`src/rtl/mat_result_writer.sv`:
```
// Result-side matrix writer: streams row-major result elements into result memory
// (optionally transposed), then clears the op-code word and pulses done.
module mat_result_writer #(
  parameter int unsigned ADDR_WIDTH = 12,
  parameter int unsigned DATA_WIDTH = 32,
  parameter int unsigned DIM_WIDTH  = 6,
  parameter int unsigned RES_BASE   = 999,
  parameter int unsigned OP_BASE    = 999
) (
  input  logic                   clock,
  input  logic                   reset,
  input  logic                   start,
  input  logic [DIM_WIDTH-1:0]   dim1,
  input  logic [DIM_WIDTH-1:0]   dim2,
  input  logic                   transpose,
  input  logic                   in_valid,
  input  logic [DATA_WIDTH-1:0]  in_data,
  output logic                   in_ready,
  input  logic                   mem_busy,
  output logic [ADDR_WIDTH-1:0]  mem_addr,
  output logic [DATA_WIDTH-1:0]  mem_data,
  output logic                   write,
  output logic                   busy,
  output logic                   done,
  output logic [2*DIM_WIDTH-1:0] elem_count
);

  localparam int unsigned CNT_W = 2 * DIM_WIDTH;

  typedef enum logic [1:0] {
    S_IDLE,
    S_STREAM,
    S_CLEAR_OP,
    S_DONE
  } state_t;

  state_t                r_state, w_state;
  logic [DIM_WIDTH-1:0]  r_dim1, w_dim1;
  logic [DIM_WIDTH-1:0]  r_dim2, w_dim2;
  logic                  r_tras, w_tras;
  logic [DIM_WIDTH-1:0]  r_row, w_row;
  logic [DIM_WIDTH-1:0]  r_col, w_col;
  logic [CNT_W-1:0]      r_off, w_off;
  logic                  r_all_in, w_all_in;
  logic [CNT_W-1:0]      r_cnt, w_cnt;
  logic                  r_write, w_write;
  logic [ADDR_WIDTH-1:0] r_addr, w_addr;
  logic [DATA_WIDTH-1:0] r_data, w_data;
  logic                  r_busy, w_busy;
  logic                  r_done, w_done;

  logic w_in_ready;
  logic w_xfer;
  logic w_acc;
  logic w_row_last;
  logic w_col_last;

  // State and datapath registers
  always_ff @(posedge clock) begin
    if (reset) begin
      r_state  <= S_IDLE;
      r_dim1   <= '0;
      r_dim2   <= '0;
      r_tras   <= 1'b0;
      r_row    <= '0;
      r_col    <= '0;
      r_off    <= '0;
      r_all_in <= 1'b0;
      r_cnt    <= '0;
      r_write  <= 1'b0;
      r_addr   <= '0;
      r_data   <= '0;
      r_busy   <= 1'b0;
      r_done   <= 1'b0;
    end else begin
      r_state  <= w_state;
      r_dim1   <= w_dim1;
      r_dim2   <= w_dim2;
      r_tras   <= w_tras;
      r_row    <= w_row;
      r_col    <= w_col;
      r_off    <= w_off;
      r_all_in <= w_all_in;
      r_cnt    <= w_cnt;
      r_write  <= w_write;
      r_addr   <= w_addr;
      r_data   <= w_data;
      r_busy   <= w_busy;
      r_done   <= w_done;
    end
  end

  // Next-state, handshake and offset generation
  always_comb begin
    w_state    = r_state;
    w_dim1     = r_dim1;
    w_dim2     = r_dim2;
    w_tras     = r_tras;
    w_row      = r_row;
    w_col      = r_col;
    w_off      = r_off;
    w_all_in   = r_all_in;
    w_cnt      = r_cnt;
    w_write    = r_write;
    w_addr     = r_addr;
    w_data     = r_data;
    w_done     = 1'b0;
    w_in_ready = (r_state == S_STREAM) && !r_all_in && (!r_write || !mem_busy);
    w_xfer     = w_in_ready && in_valid;
    w_acc      = r_write && !mem_busy;
    w_row_last = (r_row == r_dim1 - DIM_WIDTH'(1));
    w_col_last = (r_col == r_dim2 - DIM_WIDTH'(1));

    unique case (r_state)
      S_IDLE: begin
        if (start) begin
          w_dim1   = dim1;
          w_dim2   = dim2;
          w_tras   = transpose;
          w_row    = '0;
          w_col    = '0;
          w_off    = '0;
          w_all_in = 1'b0;
          w_cnt    = '0;
          if (dim1 == '0 || dim2 == '0) begin
            w_state = S_CLEAR_OP;
            w_write = 1'b1;
            w_addr  = ADDR_WIDTH'(OP_BASE);
            w_data  = '0;
          end else begin
            w_state = S_STREAM;
          end
        end
      end

      S_STREAM: begin
        if (w_xfer) begin
          w_data  = in_data;
          w_addr  = ADDR_WIDTH'(RES_BASE) + ADDR_WIDTH'(r_off);
          w_write = 1'b1;
          w_cnt   = r_cnt + CNT_W'(1);
          // Transposed: step by dim1 along a row, restart at the next row index on wrap
          if (w_col_last) begin
            w_col = '0;
            w_row = r_row + DIM_WIDTH'(1);
            w_off = r_tras ? CNT_W'(r_row) + CNT_W'(1) : r_off + CNT_W'(1);
            if (w_row_last) begin
              w_all_in = 1'b1;
            end
          end else begin
            w_col = r_col + DIM_WIDTH'(1);
            w_off = r_tras ? r_off + CNT_W'(r_dim1) : r_off + CNT_W'(1);
          end
        end else if (w_acc) begin
          w_write = 1'b0;
        end
        if (r_all_in && (!r_write || w_acc)) begin
          w_state = S_CLEAR_OP;
          w_write = 1'b1;
          w_addr  = ADDR_WIDTH'(OP_BASE);
          w_data  = '0;
        end
      end

      S_CLEAR_OP: begin
        if (!mem_busy) begin
          w_state = S_DONE;
          w_write = 1'b0;
          w_done  = 1'b1;
        end
      end

      S_DONE: begin
        w_state = S_IDLE;
      end

      default: begin
        w_state = S_IDLE;
      end
    endcase

    w_busy = (w_state != S_IDLE);
  end

  assign in_ready   = w_in_ready;
  assign mem_addr   = r_addr;
  assign mem_data   = r_data;
  assign write      = r_write;
  assign busy       = r_busy;
  assign done       = r_done;
  assign elem_count = r_cnt;

endmodule

```
`config.mk`:
```
export PLATFORM = asap7
export DESIGN_NAME = mat_result_writer
export DESIGN_NICKNAME = d
export VERILOG_FILES = /design/src/rtl/mat_result_writer.sv
export SDC_FILE = /design/constraint.sdc
export NUM_CORES = 1
export LEC_CHECK = 0
export BUFFER_PORTS_ARGS = -buffer_cell BUFx2_ASAP7_75t_R
export CAP_MARGIN = 25
export CORE_MARGIN = 2
export CORE_UTILIZATION = 57
export CORNER = BC
export DETAILED_ROUTE_END_ITERATION = 12
export PLACE_DENSITY = 0.8
export SETUP_SLACK_MARGIN = 40.0
export SLEW_MARGIN = 40
export SYNTH_ARGS = -nofsm -noshare
export SYNTH_HDL_FRONTEND = slang
export SYNTH_SLANG_ARGS = --single-unit
export TNS_END_PERCENT = 100
```
`constraint.sdc`:
```
# times in ps, capacitances in fF
create_clock -name clock -period 327 [get_ports clock]
set_input_delay 32.7 -clock clock [delete_from_list [all_inputs] [get_ports clock]]
set_output_delay 32.7 -clock clock [all_outputs]
set_load 2 [all_outputs]
```
`asap7_excerpts/config.mk`:
```
# Excerpt of asap7/config.mk
# The design's config.mk overrides what is set with ?=.
export DONT_USE_CELLS          = *x1p*_ASAP7* *xp*_ASAP7*
export DONT_USE_CELLS          += SDF* ICG*
export PLACE_DENSITY ?= 0.60
export MIN_ROUTING_LAYER       ?= M2
export MIN_CLK_ROUTING_LAYER   ?= M4
export MAX_ROUTING_LAYER       ?= M7
```
`asap7_excerpts/tech.lef`:
```
# Excerpt of asap7/lef/asap7_tech_1x_201209.lef
LAYER M2
  TYPE ROUTING ;
  DIRECTION HORIZONTAL ;
  WIDTH 0.018 ;
  PITCH 0.045 0.036 ;
END M2
LAYER M3
  TYPE ROUTING ;
  DIRECTION VERTICAL ;
  PITCH 0.036 ;
  WIDTH 0.018 ;
END M3
LAYER M4
  TYPE ROUTING ;
  DIRECTION HORIZONTAL ;
  PITCH 0.048 ;
  WIDTH 0.024 ;
END M4
LAYER M5
  TYPE ROUTING ;
  DIRECTION VERTICAL ;
  PITCH 0.048 ;
  WIDTH 0.024 ;
END M5
LAYER M6
  TYPE ROUTING ;
  DIRECTION HORIZONTAL ;
  PITCH 0.064 ;
  WIDTH 0.032 ;
END M6
LAYER M7
  TYPE ROUTING ;
  DIRECTION VERTICAL ;
  PITCH 0.064 ;
  WIDTH 0.032 ;
  TYPE ROUTING ;
  DIRECTION VERTICAL ;
END M7
# Excerpt of asap7/lef/asap7sc7p5t_28_R_1x_220121a.lef
SITE asap7sc7p5t
  CLASS CORE ;
  SIZE 0.054 BY 0.270 ;
END asap7sc7p5t
```
`asap7_excerpts/setRC.tcl`:
```
# Excerpt of asap7/setRC.tcl
# kohm/um and fF/um, for estimates until the routed wires are extracted.
set_layer_rc -layer M2 -resistance 4.62311E-02 -capacitance 1.84542E-01
set_layer_rc -layer M3 -resistance 3.63251E-02 -capacitance 1.53955E-01
set_layer_rc -layer M4 -resistance 2.03083E-02 -capacitance 1.89434E-01
set_layer_rc -layer M5 -resistance 1.93005E-02 -capacitance 1.71593E-01
set_layer_rc -layer M6 -resistance 1.18619E-02 -capacitance 1.76146E-01
set_layer_rc -layer M7 -resistance 1.25311E-02 -capacitance 1.47030E-01
set_wire_rc -signal -resistance 3.23151E-02 -capacitance 1.73323E-01
set_wire_rc -clock -resistance 5.13971E-02 -capacitance 1.44549E-01
```
`asap7_excerpts/cells.lib`:
```
/* An excerpt, not the whole library; the values are those that the flow read. It holds, for a
   selection of cell families, the type with the most instances after synthesis of the first run.
   Some cells of the worst setup path after synthesis of the first run are included. Some of that
   path's arcs have their delay table, with only the index points near the path's slews and loads.
   Of an arc's conditions, only those that set its delay on the path are kept. Further tables are
   examples, with their first few index points only. Units and nominal conditions, the same in each
   file, are given once. Everything else is left out. */
/* asap7/lib/NLDM/asap7sc7p5t_AO_RVT_FF_nldm_211120.lib.gz */
library (asap7sc7p5t_AO_RVT_FF_nldm_211120) {
  delay_model : table_lookup;
  capacitive_load_unit (1,ff);
  leakage_power_unit : "1pW";
  time_unit : "1ps";
  voltage_unit : "1V";
  nom_temperature : 0;
  nom_voltage : 0.77;
  operating_conditions (PVT_0P77V_0C) {
    process : 1;
    temperature : 0;
    voltage : 0.77;
  }
  lu_table_template (delay_template_7x7_x1) {
    variable_1 : input_net_transition;
    variable_2 : total_output_net_capacitance;
  }
  cell (AO21x1_ASAP7_75t_R) {
    area : 0.08748;
    pin (Y) {
      direction : output;
      function : "(A1 * A2) + (B)";
      timing () {
        related_pin : "B";
        timing_sense : positive_unate;
        timing_type : combinational;
        when : "(!A1 * A2)";
        cell_fall (delay_template_7x7_x1) {
          index_1 ("5, 10");
          index_2 ("0.72, 1.44, 2.88");
          values ( \
            "14.9859, 17.1689, 20.9613", \
            "16.1007, 18.2854, 22.0666" \
          );
        }
      }
    }
    pin (A1) {
      direction : input;
      capacitance : 0.620008;
      rise_capacitance : 0.620008;
      fall_capacitance : 0.611597;
    }
    pin (A2) {
      direction : input;
      capacitance : 0.634173;
      rise_capacitance : 0.634173;
      fall_capacitance : 0.634001;
    }
    pin (B) {
      direction : input;
      capacitance : 0.634463;
      rise_capacitance : 0.626818;
      fall_capacitance : 0.634463;
    }
  }
}
/* asap7/lib/NLDM/asap7sc7p5t_INVBUF_RVT_FF_nldm_220122.lib.gz */
library (asap7sc7p5t_INVBUF_RVT_FF_nldm_211120) {
  lu_table_template (delay_template_7x7_x1) {
    variable_1 : input_net_transition;
    variable_2 : total_output_net_capacitance;
  }
  cell (BUFx8_ASAP7_75t_R) {
    area : 0.17496;
    pin (Y) {
      direction : output;
      function : "A";
      timing () {
        related_pin : "A";
        timing_sense : positive_unate;
        timing_type : combinational;
        cell_fall (delay_template_7x7_x1) {
          index_1 ("10, 20");
          index_2 ("5.76, 11.52, 23.04");
          values ( \
            "19.7393, 22.3462, 26.6507", \
            "23.2277, 25.8247, 30.1336" \
          );
        }
      }
    }
    pin (A) {
      direction : input;
      capacitance : 0.938203;
      rise_capacitance : 0.938203;
      fall_capacitance : 0.937541;
    }
  }
  cell (INVx1_ASAP7_75t_R) {
    area : 0.04374;
    leakage_power () {
      value : 32.6162;
    }
    pin (Y) {
      direction : output;
      function : "!A";
    }
    pin (A) {
      direction : input;
      capacitance : 0.683716;
      rise_capacitance : 0.683678;
      fall_capacitance : 0.683716;
    }
  }
}
/* asap7/lib/NLDM/asap7sc7p5t_OA_RVT_FF_nldm_211120.lib.gz */
library (asap7sc7p5t_OA_RVT_FF_nldm_211120) {
  lu_table_template (delay_template_7x7_x1) {
    variable_1 : input_net_transition;
    variable_2 : total_output_net_capacitance;
  }
  cell (OA21x2_ASAP7_75t_R) {
    area : 0.10206;
    pin (Y) {
      direction : output;
      function : "(A1 * B) + (A2 * B)";
      timing () {
        related_pin : "A2";
        timing_sense : positive_unate;
        timing_type : combinational;
        cell_fall (delay_template_7x7_x1) {
          index_1 ("10, 20, 40");
          index_2 ("1.44, 2.88");
          values ( \
            "18.2879, 20.7219", \
            "21.2878, 23.7336", \
            "25.9783, 28.526" \
          );
        }
      }
    }
    pin (A1) {
      direction : input;
      capacitance : 0.618357;
      rise_capacitance : 0.61012;
      fall_capacitance : 0.618357;
    }
    pin (A2) {
      direction : input;
      capacitance : 0.64849;
      rise_capacitance : 0.64849;
      fall_capacitance : 0.648421;
    }
    pin (B) {
      direction : input;
      capacitance : 0.636321;
      rise_capacitance : 0.636321;
      fall_capacitance : 0.629252;
    }
  }
}
/* asap7/lib/NLDM/asap7sc7p5t_SIMPLE_RVT_FF_nldm_211120.lib.gz */
library (asap7sc7p5t_SIMPLE_RVT_FF_nldm_250407) {
  lu_table_template (delay_template_7x7) {
    variable_1 : input_net_transition;
    variable_2 : total_output_net_capacitance;
  }
  power_lut_template (power_template_7x7) {
    variable_1 : input_transition_time;
    variable_2 : total_output_net_capacitance;
  }
  cell (MAJx2_ASAP7_75t_R) {
    area : 0.13122;
    pin (Y) {
      direction : output;
      function : "(A * B) + (A * C) + (B * C)";
      timing () {
        related_pin : "C";
        timing_sense : positive_unate;
        timing_type : combinational;
        when : "(!A * B)";
        cell_fall (delay_template_7x7) {
          index_1 ("10, 20, 40");
          index_2 ("1.44, 2.88");
          values ( \
            "20.8327, 23.3755", \
            "23.2751, 25.8125", \
            "27.2151, 29.8201" \
          );
        }
      }
    }
    pin (A) {
      direction : input;
      capacitance : 0.660089;
      rise_capacitance : 0.660089;
      fall_capacitance : 0.659783;
    }
    pin (B) {
      direction : input;
      capacitance : 1.2507;
      rise_capacitance : 1.23965;
      fall_capacitance : 1.2507;
    }
    pin (C) {
      direction : input;
      capacitance : 1.07706;
      rise_capacitance : 1.07451;
      fall_capacitance : 1.07706;
    }
  }
  cell (NOR2x1_ASAP7_75t_R) {
    area : 0.08748;
    cell_leakage_power : 45.8729;
    leakage_power () {
      value : 45.8729;
    }
    pin (Y) {
      direction : output;
      function : "(!A * !B)";
      timing () {
        related_pin : "B";
        timing_sense : negative_unate;
        timing_type : combinational;
        cell_rise (delay_template_7x7) {
          index_1 ("5, 10, 20, 40");
          index_2 ("1.44, 2.88, 5.76");
          values ( \
            "7.93538, 11.7201, 19.1487", \
            "9.4301, 13.2457, 20.7021", \
            "11.9025, 16.3684, 23.8618", \
            "15.1058, 20.9371, 30.0901" \
          );
        }
      }
      internal_power () {
        related_pin : "B";
        rise_power (power_template_7x7) {
          index_1 ("5, 10");
          index_2 ("0.72, 1.44, 2.88");
          values ( \
            "0.582777, 0.596245, 0.607077", \
            "0.567803, 0.578972, 0.593691" \
          );
        }
      }
    }
    pin (A) {
      direction : input;
      capacitance : 1.08944;
      rise_capacitance : 1.05275;
      fall_capacitance : 1.08944;
    }
    pin (B) {
      direction : input;
      capacitance : 1.10419;
      rise_capacitance : 1.10419;
      fall_capacitance : 1.10223;
    }
  }
  cell (OR3x1_ASAP7_75t_R) {
    area : 0.08748;
    pin (Y) {
      direction : output;
      function : "(A) + (B) + (C)";
      timing () {
        related_pin : "C";
        timing_sense : positive_unate;
        timing_type : combinational;
        cell_fall (delay_template_7x7) {
          index_1 ("5, 10");
          index_2 ("0.72, 1.44");
          values ( \
            "19.7481, 22.3152", \
            "20.6325, 23.1986" \
          );
        }
      }
    }
    pin (A) {
      direction : input;
      capacitance : 0.653695;
      rise_capacitance : 0.653695;
      fall_capacitance : 0.652467;
    }
    pin (B) {
      direction : input;
      capacitance : 0.613187;
      rise_capacitance : 0.60146;
      fall_capacitance : 0.613187;
    }
    pin (C) {
      direction : input;
      capacitance : 0.646268;
      rise_capacitance : 0.633163;
      fall_capacitance : 0.646268;
    }
  }
}
/* asap7/lib/NLDM/asap7sc7p5t_SEQ_RVT_FF_nldm_220123.lib */
library (asap7sc7p5t_SEQ_RVT_FF_nldm_220123) {
  lu_table_template (delay_template_7x7) {
    variable_1 : input_net_transition;
    variable_2 : total_output_net_capacitance;
  }
  power_lut_template (passive_power_template_7x1) {
    variable_1 : input_transition_time;
  }
  cell (DFFHQNx1_ASAP7_75t_R) {
    area : 0.2916;
    leakage_power () {
      value : 150.698;
    }
    pin (QN) {
      direction : output;
      function : "IQN";
      timing () {
        related_pin : "CLK";
        timing_sense : non_unate;
        timing_type : rising_edge;
        cell_fall (delay_template_7x7) {
          index_1 ("5, 10");
          index_2 ("1.44, 2.88");
          values ( \
            "35.789, 41.5655", \
            "37.3171, 43.095" \
          );
        }
      }
    }
    pin (CLK) {
      direction : input;
      capacitance : 0.52201;
      rise_capacitance : 0.517449;
      fall_capacitance : 0.52201;
      internal_power () {
        when : "(!D * !QN)";
        fall_power (passive_power_template_7x1) {
          index_1 ("5, 10, 20");
          values ( \
            "0.729938, 0.724046, 0.718802" \
          );
        }
      }
    }
    pin (D) {
      direction : input;
      capacitance : 0.62135;
      rise_capacitance : 0.62135;
      fall_capacitance : 0.619256;
    }
    ff (IQN,IQNN) {
      clocked_on : "CLK";
      next_state : "!D";
    }
  }
}
```
### Use of the excerpt's cells after synthesis of the first run

Cells by type:

| cell | count | total area (um^2) |
|---|---|---|
| INVx1 | 105 | 4.593 |
| DFFHQNx1 | 99 | 28.868 |
| NOR2x1 | 54 | 4.724 |
| AO21x1 | 26 | 2.274 |
| OR3x1 | 23 | 2.012 |
| OA21x2 | 13 | 1.327 |
| MAJx2 | 3 | 0.394 |
| BUFx8 | 1 | 0.175 |
| other types (33) | 329 | 37.179 |
| total | 653 | 81.546 |

### Cell delays on the worst setup path before layout of the first run

Ideal clock, no wire load.

| launch | value |
|---|---|
| path type | reg-to-reg |
| launch clock arrival | 0.0 ps |

Arc by arc:

| cell | timing arc | edges | slew at the input (ps) | load (fF) | arc delay (ps) |
|---|---|---|---|---|---|
| DFFHQNx1 | CLK to QN | rise to fall | 0.0 | 1.55 | 34.7 |
| BUFx8 | A to Y | fall to fall | 17.9 | 8.27 | 23.6 |
| NOR2x1 | B to Y | fall to rise | 11.2 | 1.65 | 10.3 |
| FAx1 | CI to CON | rise to fall | 14.8 | 2.00 | 19.2 |
| MAJx2 | C to Y | fall to fall | 29.7 | 0.63 | 23.7 |
| AO21x1 | B to Y | fall to fall | 6.9 | 1.63 | 18.1 |
| AO221x1 | B1 to Y | fall to fall | 11.8 | 2.83 | 27.3 |
| OA21x2 | A2 to Y | fall to fall | 18.9 | 1.29 | 20.7 |
| OR3x1 | C to Y | fall to fall | 7.9 | 0.44 | 19.3 |
| OA211x2 | C to Y | fall to fall | 7.7 | 0.64 | 26.3 |
| AO21x2 | B to Y | fall to fall | 9.2 | 0.62 | 17.7 |

| end of the path | value |
|---|---|
| arrival time | 241.0 ps |
| required time | 319.9 ps |
| slack | 78.9 ps |

==> out/metrics.cfg, run 1 <==
[timing]
worst-slew-pin-transition_ps=146
skew_ps=3.50
finalSetupViolCount=0
period_needed_ps=274
slew_viol_final=0
relSlewSlack_pct=54.3
final.setup.tns_ps=0
period_share_pct=83.9
grt_setup_unrepaired=no
timing.fmax_ghz=3.65
hold_viol=0

[placed_design]
place_area_sq_um=88.9
hpwl_um=1300
numPortBuffers=109
gp_congestion=0.569
dp.cells=809

[critical_path]
crit_path_max_fanout=20
cp-endpoint=r_row[3]
critPathSlowestCell=DFFHQNx1
path_class=register to register
cp_cell_sequence=AND4x2, XOR2x1, AO32x1, OA211x2, OA21x2, NOR2x1, AO32x1
r2r-start=r_dim2[2]
cp.arrival_ps=315
max_stage_delay_ps=59
worst_r2r_path_depth=7
worstPathRequired_ps=368
critPathMostFrequentCell=AO32x1
startpoint_type=register
path_buf_inv=0
reg2reg_setup_slack_ps=53
critPathTopFamily=compound AO/OA/AOI/OAI gates
cp-startpoint=r_dim2[2]
crit_cells=7
end_kind=register
rr_endpoint=r_row[3]

[clocking]
hold_buffers=32
tritoncts.num_buffers=9
h-tree-depth=3
worstSkewPairLatency_ps=49
clockBufferDepth=2
cts_resized=0
cts_tree=done
cts.sinks=99
postCtsSetupRepairBufs=0
cts_root_buffer=BUFx4
clk_pin_slew_ps=22

[die]
ios=110
coreArea_sq_um=138
initial_utilization_pct=59.1
fp-row-count=43
die_y_um=16.0
chipWidth_um=16.0
dieArea_sq_um=255

[drt]
drt-vias-per-instance=7.17
num_vias=6228
dr.pass1.iters=4
drc=0
drtIter0Drc=199
wl_per_cell_um=2.03
wl_um=1770
ant_nets=0

[synth]
ys_warn_count=1
synth_compound_area_share_pct=23.2
yosysTopAreaCell=DFFHQNx1
synth.avg_cell_area_sq_um=0.125
yosys.area_share.simple_pct=22.3
synth_top_cell_area_share_pct=35.4
async_flop_share_pct=0
ys_ff_latch=99
synth_comb_area_leader=compound AO/OA/AOI/OAI gates
synth.distinct_cells=41
synthXorXnorAreaFrac_pct=7.72
yosysSeqAreaShare_pct=35.4
synth_area_leaders=DFFHQNx1 35%, AOI22x1 6.1%, XNOR2x2 5.9%, NOR2x1 5.8%, INVx1 5.6%
syn_area_sq_um=81.5
synth_cells=653
ys.flop_type=DFFHQNx1
synth_adder_area_share_pct=0.733
syn-num-nets=704

[global_route]
grt_pass1_wl_um=2800
grt_pass1_vias=5458
grt.overflow.total=0
grt_max_degree=50
grtUsageTotal_pct=8.18

[pwr]
p_leak_nw=61.4
powerDensity_nw_per_um2=11300
ir_drop_v=0.00487

[final_layout]
area.growth.synth_to_final_pct=15.7
stdcell_count=869
nNetsFinal=829
multi_input_area_sq_um=44.1
insertedDiodeCount=0
fin_area_sq_um=94.4
fillerInstances=662
regArea_sq_um=28.9
drive_above_1_share_pct=39.2

[status]
status=completed

[run]
max-cap-violations=0

[min_path]
min_path_type=primary input to register

area by class of cell:
class	instances	area share, %
clock buffer	13	2.18
clock inverter	3	0.278
inverter	105	4.87
multi-input combinational	401	46.7
sequential	99	30.6
tap	86	2.66
timing repair buffer	162	12.7
power by group:
part | switching (mW) | internal, mW
Clock | 0.160 | 0.174
Sequential | 0.0213 | 0.482
Combinational | 0.116 | 0.108
placed cells by master (no fill, tap or decap), drive strengths merged, types with 7 or more instances in the layout:
cell type,Yosys,routed
BUF,48,175
INV,105,108
DFFHQN,99,99
NOR2,54,54
AOI22,34,34
XNOR2,32,32
NAND2,30,30
AND3,30,30
AO21,28,28
AND2,24,24
OR3,24,24
OA211,22,22
OR2,21,21
AO221,14,14
OA21,13,13
AO32,13,13
OAI21,11,11
AOI21,8,8
AND4,8,8
OR4,7,7
XOR2,7,7
flip-flops by register name, summed over array words and instances, names as in the netlist:
register and count:
write 1, r_state 2, r_col 6, r_tras 1, r_dim2 6, mem_data 32
done 1, r_dim1 6, r_all_in 1, mem_addr 12, busy 1, r_off 12
elem_count 12, r_row 6
synthesized netlist by cell type (2+ instances only):
library cell	instances
OAI21x1	11
OA211x2	22
AND4x1	7
OR4x1	7
AO22x1	3
AND2x2	24
OR2x2	21
BUFx6f	2
AO21x1	26
AO21x2	2
NAND2x1	30
INVx1	105
DFFHQNx1	99
AOI21x1	8
AOI22x1	34
OA222x2	2
NOR2x1	54
AND3x1	30
BUFx2	38
OAI22x1	4
MAJx2	3
OR5x1	4
AO221x1	14
XNOR2x1	2
OA21x2	13
XNOR2x2	30
BUFx3	5
AO32x1	13
OR3x1	23
XOR2x2	6
stage by stage:
stage	hold slack (ps)	setup WS (ps)	power, mW	util, %
floorplan	34.2	78.9	0.694	-
global placement	45.2	58.5	0.729	64.4
detailed placement	45.6	54.7	0.732	64.4
CTS	0.215	56.3	1.06	67.8
global route	0.497	46.6	1.09	68.4
finish	3.14	52.7	1.06	68.4
cell families (layout without fill, tap and decap cells):
kind of cell             Yosys count  after routing
AND/OR/NAND/NOR                  203            203
flip-flops                        99             99
adder cells (fa/ha/maj)            4              4
AO/OA/AOI/OAI                    155            155
XOR/XNOR                          39             39
buffers and inverters            153            283
routing by layer:
layer	global-route usage (%)	wire length, um	up-vias
M1	-	-	2435
M2	20.4	734	3328
M3	15.1	803	420
M4	2.26	184	45
M5	2.13	45	0
M6	0	0	0
M7	0	0	-
worst min-delay path by stage:
stage	from	cells after the start	to
floorplan	in_data[0]	2	mem_data[0]
global placement	r_off[11]	1	r_off[11]
detailed placement	mem_data[11]	3	mem_data[11]
CTS	dim1[5]	2	r_dim1[5]
global route	transpose	2	r_tras
finish	transpose	2	r_tras
Power figures use the tool's default switching activity.
==> run 2: changes to the inputs <==
==> constraint.sdc (replaced) <==
# times in ps, capacitances in fF
create_clock -name clock -period 264 [get_ports clock]
set_input_delay 26.4 -clock clock [delete_from_list [all_inputs] [get_ports clock]]
set_output_delay 26.4 -clock clock [all_outputs]
set_load 2 [all_outputs]
==> run 2 against run 1 <==
Against the previous run:
- clock skew decreased by 0.075 ps
- sequential share of layout area decreased by 1.8 points
- utilization increased by 4.5 points
- hold slack got worse by 1.1 ps
- wire length increased by 8.8%
- global-route usage increased by 0.73 points
- first-iteration DRC count increased by 12%
- largest cell class unchanged
- design area increased by 6.6%
- cell count increased by 8.3%
==> out/metrics.cfg, run 2 (synthesis gave the netlist of run 1 again) <==
[drt]
dr.pass1.iters=4  ; unchanged
wl_m4_um=171  ; was 184 um
drtIter0Drc=223  ; was 199
num_vias=6578  ; was 6228
wl_m3_um=1010  ; was 803 um
ant_nets=0  ; unchanged
drt-vias-per-instance=6.99  ; was 7.17
wl_per_cell_um=2.04  ; was 2.03 um
wirelength_m2_um=668  ; was 734 um
drc=0  ; unchanged
top_layer_used=M5  ; unchanged
wl_um=1920  ; was 1770 um

[status]
status=completed  ; unchanged

[timing]
hold_viol=0  ; unchanged
worst-slew-pin-transition_ps=107  ; was 146 ps
period_needed_ps=235  ; was 274 ps
slew_viol_final=0  ; unchanged
final.setup.tns_ps=0  ; unchanged
skew_ps=3.43  ; was 3.50 ps
grt_setup_unrepaired=yes  ; was no
finalSetupViolCount=0  ; unchanged
timing.fmax_ghz=4.26  ; was 3.65 GHz
period_share_pct=88.9  ; was 83.9%
relSlewSlack_pct=66.7  ; was 54.3%

[global_route]
grt_pass1_wl_um=3040  ; was 2800 um
grt.overflow.total=0  ; unchanged
grtUsageTotal_pct=8.91  ; was 8.18%
grt_pass1_vias=6244  ; was 5458
grt_max_degree=48  ; was 50

[pwr]
ir_drop_v=0.00474  ; was 0.00487 V
p_seq_share_pct=49.0  ; was 47.4%
p_clk_share_pct=26.0  ; was 31.5%
power_frac_comb_pct=25.1  ; was 21.1%
p_leak_nw=68.3  ; was 61.4 nW
finalPower_mw=1.26  ; was 1.06 mW
p_int_mw=0.903  ; was 0.764 mW
powerDensity_nw_per_um2=12600  ; was 11300 nW/um^2
p_sw_mw=0.360  ; was 0.297 mW
netSwitchingFraction_pct=28.5  ; was 28.0%

[clocking]
tritoncts.num_buffers=9  ; unchanged
cts.sinks=99  ; unchanged
cts_root_buffer=BUFx4  ; unchanged
cts_tree=done  ; unchanged
clk_pin_slew_ps=19  ; was 22 ps
h-tree-depth=3  ; unchanged
worstSkewPairLatency_ps=50  ; was 49 ps
clockBufferDepth=2  ; unchanged

[critical_path]
end_kind=register  ; unchanged
worstPathRequired_ps=306  ; was 368 ps
rr_endpoint=r_off[5]  ; was r_row[3]
startpoint_type=register  ; unchanged
worst_r2r_path_depth=8  ; was 7
cp.arrival_ps=277  ; was 315 ps
cp-endpoint=r_off[5]  ; was r_row[3]
cp-startpoint=r_dim2[1]  ; was r_dim2[2]
crit_path_max_fanout=6  ; was 20
reg2reg_setup_slack_ps=29  ; was 53 ps
r2r-start=r_dim2[1]  ; was r_dim2[2]
path_class=register to register  ; unchanged

[placed_design]
numPortBuffers=109  ; unchanged
hpwl_um=1380  ; was 1300 um
gp_congestion=0.596  ; was 0.569
dp.cells=824  ; was 809

[final_layout]
insertedDiodeCount=0  ; unchanged
fillerInstances=637  ; was 662
drive_above_1_share_pct=46.0  ; was 39.2%
area.growth.synth_to_final_pct=23.3  ; was 15.7%
mostFrequentLayoutCells=188 x BUFx2, 103 x INVx1, 95 x DFFHQNx1  ; was 153 x BUFx2, 105 x INVx1, 99 x DFFHQNx1
largest_reg_flops=32  ; unchanged
stdcell_count=941  ; was 869
final_common_cell=BUFx2  ; unchanged
nNetsFinal=903  ; was 829

[die]
chipWidth_um=16.0  ; unchanged
dieArea_sq_um=255  ; unchanged
die_y_um=16.0  ; unchanged
ios=110  ; unchanged
initial_utilization_pct=59.1  ; unchanged
coreArea_sq_um=138  ; unchanged
fp-row-count=43  ; unchanged

[min_path]
min_path_type=primary input to register  ; unchanged

[run]
max-cap-violations=0  ; unchanged

==> run 2: cell types whose count changed in the layout (fill, tap and decap cells not counted), sizes merged <==
cell / previous run / this run
INV: 108 / 106
BUF: 175 / 249
==> run 2: area by class of cell <==
class / count / area [sq um] / area share (%)
flip-flops and latches: 99 / 28.9 / 28.8
inverters: 105 / 4.62 / 4.60
repair buffers: 236 / 18.2 / 18.1
well taps: 86 / 2.51 / 2.49
clock buffers: 13 / 1.57 / 1.57
multi-input cells: 401 / 44.6 / 44.4
clock inverters: 1 / 0.0729 / 0.0725
==> run 2: critical path, stage by stage (launching register included) <==
cell and delay (ps):
DFFHQNx1 48, AND2x2 22, OA211x2 25, AO221x1 22
OA211x2 37, BUFx6f 19, NOR2x2 12, AO221x1 22
AO32x1 17
==> run 2: worst min path at each step <==
stage / start / to / slack (ps) / cells after the start
after floorplan: in_data[0] / mem_data[0] / 28 / 2
after global placement: in_data[13] / mem_data[13] / 41 / 3
after detailed placement: in_data[8] / mem_data[8] / 42 / 3
after CTS: in_data[17] / mem_data[17] / 0.09 / 4
after global routing: in_data[31] / mem_data[31] / -0.5 / 4
final: in_data[31] / mem_data[31] / 2 / 4
==> run 2: repair_timing <==
item | CTS | global route
hold buffers | 74 | 3
pin swaps | 22 | 8
setup buffers | 17 | 8
gates cloned | 1 | 0
endpoints found under the hold margin | 46 | 3
setup endpoints to repair | 29 | 29
gates resized for setup | 8 | 5
==> run 2: stage by stage <==
stage | setup slack [ps] | hold WS, ps | utilization, % | cell area [sq um]
after detailed placement | 11.8 | 41.7 | 65.6 | 90.5
after global routing | 24.4 | -0.514 | 72.9 | 101
final | 29.3 | 2.03 | 72.9 | 101
after floorplan | 18.3 | 27.9 | - | 81.9
after global placement | 13.9 | 41.3 | 65.6 | 90.5
after CTS | 32.5 | 0.0859 | 72.0 | 99.3
==> run 2: power groups by stage <==
stage                     clock network [mW]  registers [mW]  logic [mW]
after global placement                     0           0.640       0.272
after detailed placement                   0           0.641       0.276
after global routing                   0.344           0.619       0.329
after CTS                              0.331           0.618       0.311
final                                  0.328           0.618       0.317
after floorplan                            0           0.633       0.229
==> run 2: layer usage <==
| metal | vias to the layer above | GRT usage, % |
|---|---|---|
| M2 | 3506 | 17.9 |
| M3 | 407 | 19.5 |
| M6 | 0 | 0 |
| M1 | 2582 | - |
| M4 | 83 | 2.96 |
| M7 | - | 0 |
| M5 | 0 | 2.68 |
==> run 3: changes to the inputs <==
--- a/config.mk
+++ b/config.mk
@@ -5,10 +5,11 @@
 export SDC_FILE = /design/constraint.sdc
 export NUM_CORES = 1
 export LEC_CHECK = 0
+export ABC_AREA = 1
 export BUFFER_PORTS_ARGS = -buffer_cell BUFx2_ASAP7_75t_R
 export CAP_MARGIN = 25
 export CORE_MARGIN = 2
-export CORE_UTILIZATION = 57
+export CORE_UTILIZATION = 58
 export CORNER = BC
 export DETAILED_ROUTE_END_ITERATION = 12
 export PLACE_DENSITY = 0.8
==> run 3 against run 2 <==
Against the previous run:
- design area up 3.9%
- largest power group unchanged
- die area up 7.3%
- non-clock buffer count down 88
- wire length down 7.1%
- synthesized cell count up 17%
- synthesized area up 12%
- hold slack better by 5.9 ps
- highest routed layer unchanged
- total power up 5.3%
- maximum frequency up 5.2%
==> out/metrics.cfg, run 3 <==
[synth]
yosysSeqAreaShare_pct=31.7  ; was 35.4%
yosys-top-cells-count=107 x INVx1, 99 x DFFHQNx1, 91 x NAND2x1  ; was 105 x INVx1, 99 x DFFHQNx1, 54 x NOR2x1
yosysTopAreaCell=DFFHQNx1  ; unchanged
synth.avg_cell_area_sq_um=0.119  ; was 0.125 sq um
async_flop_share_pct=0  ; unchanged
ys_warn_count=1  ; unchanged
synth_area_leaders=DFFHQNx1 32%, NAND2x1 8.7%, AND2x2 8.1%, AO21x1 5.7%, XOR2x2 5.6%  ; was DFFHQNx1 35%, AOI22x1 6.1%, XNOR2x2 5.9%, NOR2x1 5.8%, INVx1 5.6%
synth_most_common_cell=INVx1  ; unchanged
synth_top_cell_area_share_pct=31.7  ; was 35.4%
syn-num-nets=815  ; was 704
ys.flop_type=DFFHQNx1  ; unchanged
synth.distinct_cells=33  ; was 41
ys_ff_latch=99  ; unchanged
syn_area_sq_um=91.1  ; was 81.5 sq um
synth_cells=764  ; was 653

[placed_design]
dp.cells=941  ; was 824
gp_congestion=0.590  ; was 0.596
hpwl_um=1410  ; was 1380 um
numPortBuffers=109  ; unchanged

[timing]
hold_viol=0  ; unchanged
relSlewSlack_pct=62.4  ; was 66.7%
timing.hold.ws_ps=7.88  ; was 2.03 ps
period_needed_ps=223  ; was 235 ps
final.setup.tns_ps=0  ; unchanged
skew_ps=3.23  ; was 3.43 ps
timing.fmax_ghz=4.48  ; was 4.26 GHz
finalSetupViolCount=0  ; unchanged
worst-slew-pin-transition_ps=120  ; was 107 ps
grt_setup_unrepaired=yes  ; unchanged
slew_viol_final=0  ; unchanged
period_share_pct=84.5  ; was 88.9%

[critical_path]
crit_path_max_fanout=8  ; was 6
startpoint_type=register  ; unchanged
end_kind=register  ; unchanged
path_class=register to register  ; unchanged
worstPathRequired_ps=301  ; was 306 ps
cp.arrival_ps=260  ; was 277 ps

[pwr]
ir_drop_v=0.00424  ; was 0.00474 V
powerDensity_nw_per_um2=12700  ; was 12600 nW/um^2
p_leak_nw=70.1  ; was 68.3 nW

[status]
status=completed  ; unchanged

[final_layout]
stdcell_count=981  ; was 941
regArea_sq_um=28.9  ; about the same
insertedDiodeCount=0  ; unchanged
area.growth.synth_to_final_pct=14.6  ; was 23.3%
final_common_cell=BUFx2  ; unchanged
multi_input_area_sq_um=54.2  ; was 44.6 sq um
largest_reg_flops=32  ; unchanged
mostFrequentLayoutCells=125 x BUFx2, 106 x INVx1, 96 x DFFHQNx1  ; was 188 x BUFx2, 103 x INVx1, 95 x DFFHQNx1
nNetsFinal=937  ; was 903
drive_above_1_share_pct=41.4  ; was 46.0%
fillerInstances=766  ; was 637

[drt]
wl_um=1790  ; was 1920 um
wl_m3_um=825  ; was 1010 um
wirelength_m2_um=780  ; was 668 um
ant_nets=0  ; unchanged
dr.pass1.iters=4  ; unchanged
wl_m4_um=139  ; was 171 um
num_vias=6422  ; was 6578
drc=0  ; unchanged
drt-vias-per-instance=6.55  ; was 6.99
wl_per_cell_um=1.82  ; was 2.04 um
drtIter0Drc=116  ; was 223

[global_route]
grt_max_degree=52  ; was 48
grtUsageTotal_pct=7.82  ; was 8.91%
grt.overflow.total=0  ; unchanged
grt_pass1_vias=5923  ; was 6244
grt_pass1_wl_um=2860  ; was 3040 um

[die]
dieArea_sq_um=273  ; was 255 sq um
fp-row-count=45  ; was 43
initial_utilization_pct=60.1  ; was 59.1%
coreArea_sq_um=152  ; was 138 sq um
ios=110  ; unchanged
chipWidth_um=16.5  ; was 16.0 um
die_y_um=16.5  ; was 16.0 um

[clocking]
cts.sinks=99  ; unchanged
cts_root_buffer=BUFx4  ; unchanged
worstSkewPairLatency_ps=49  ; was 50 ps
cts_tree=done  ; unchanged
h-tree-depth=3  ; unchanged
tritoncts.num_buffers=9  ; unchanged
clockBufferDepth=2  ; unchanged
clk_pin_slew_ps=21  ; was 19 ps

[run]
max-cap-violations=0  ; unchanged

[min_path]
min_path_type=primary input to register  ; unchanged

[run 3: timing repair]
action                     CTS  global route
hold buffers                10             4
setup endpoints to repair   49            57
setup buffers                2             8
gates resized for setup      3            10
pin swaps                    2            10
hold endpoints to repair    10             4
[run 3: cell families (layout without fill, tap and decap cells)]
kind of cell / after synthesis / count (layout) / synth area share, %
AND/OR/NAND/NOR: 283 / 283 / 29.8
adder cells (fa/ha/maj): 1 / 1 / 0.224
flip-flops: 99 / 99 / 31.7
XOR/XNOR: 42 / 42 / 7.39
buffers and inverters: 155 / 282 / 8.99
AO/OA/AOI/OAI: 184 / 184 / 21.9
[run 3: path summary, 6_finish.rpt]
| check | from | to | slack [ps] | depth (start not counted) |
|---|---|---|---|---|
| max | r_dim2[1] | r_row[5] | 41 | 9 |
| min | dim2[5] | r_dim2[5] | 8 | 3 |
| max reg2reg | r_dim2[1] | r_row[5] | 41 | 9 |
| min reg2reg | r_row[3] | r_row[3] | 36 | 1 |
[run 3: worst max-delay path: stages (launching register included)]
cell and delay [ps]:
DFFHQNx2 56, NAND2x2 20, XOR2x2 31, NOR2x1 9, OAI21x1 12, NOR2x1 11
NAND2x1 12, AO21x2 25, NAND2x2 17, OAI21x1 13
[run 3: per-layer routing]
metal | up-vias | share of wire, % | global-route usage [%]
M7 | - | 0 | 0
M6 | 0 | 0 | 0
M5 | 0 | 2.2 | 1.95
M4 | 51 | 7.8 | 2.10
M3 | 328 | 46 | 15.1
M2 | 3408 | 44 | 18.8
M1 | 2635 | - | -
[run 3: layout make-up]
class                           count  area share, %
Sequential cell                    99           27.7
Inverter                          118           5.12
Clock buffer                       14           1.66
Tap cell                           90           2.51
Timing Repair Buffer              148           10.9
Multi-Input combinational cell    510           51.9
Clock inverter                      2          0.168
[run 3: power by group]
part	internal, mW	total (mW)	switching [mW]
Sequential	0.600	0.625	0.0243
Combinational	0.169	0.350	0.181
Clock	0.165	0.356	0.191
[run 3: through the flow]
stage | setup slack, ps | power (mW) | util (%) | area, sq um
after floorplan | 53.1 | 0.923 | - | 91.1
after global placement | 33.2 | 0.977 | 66.1 | 100
after detailed placement | 27.9 | 0.982 | 66.1 | 100
after CTS | 40.3 | 1.32 | 68.1 | 103
after global routing | 35.0 | 1.37 | 68.9 | 104
final | 41.0 | 1.33 | 68.9 | 104
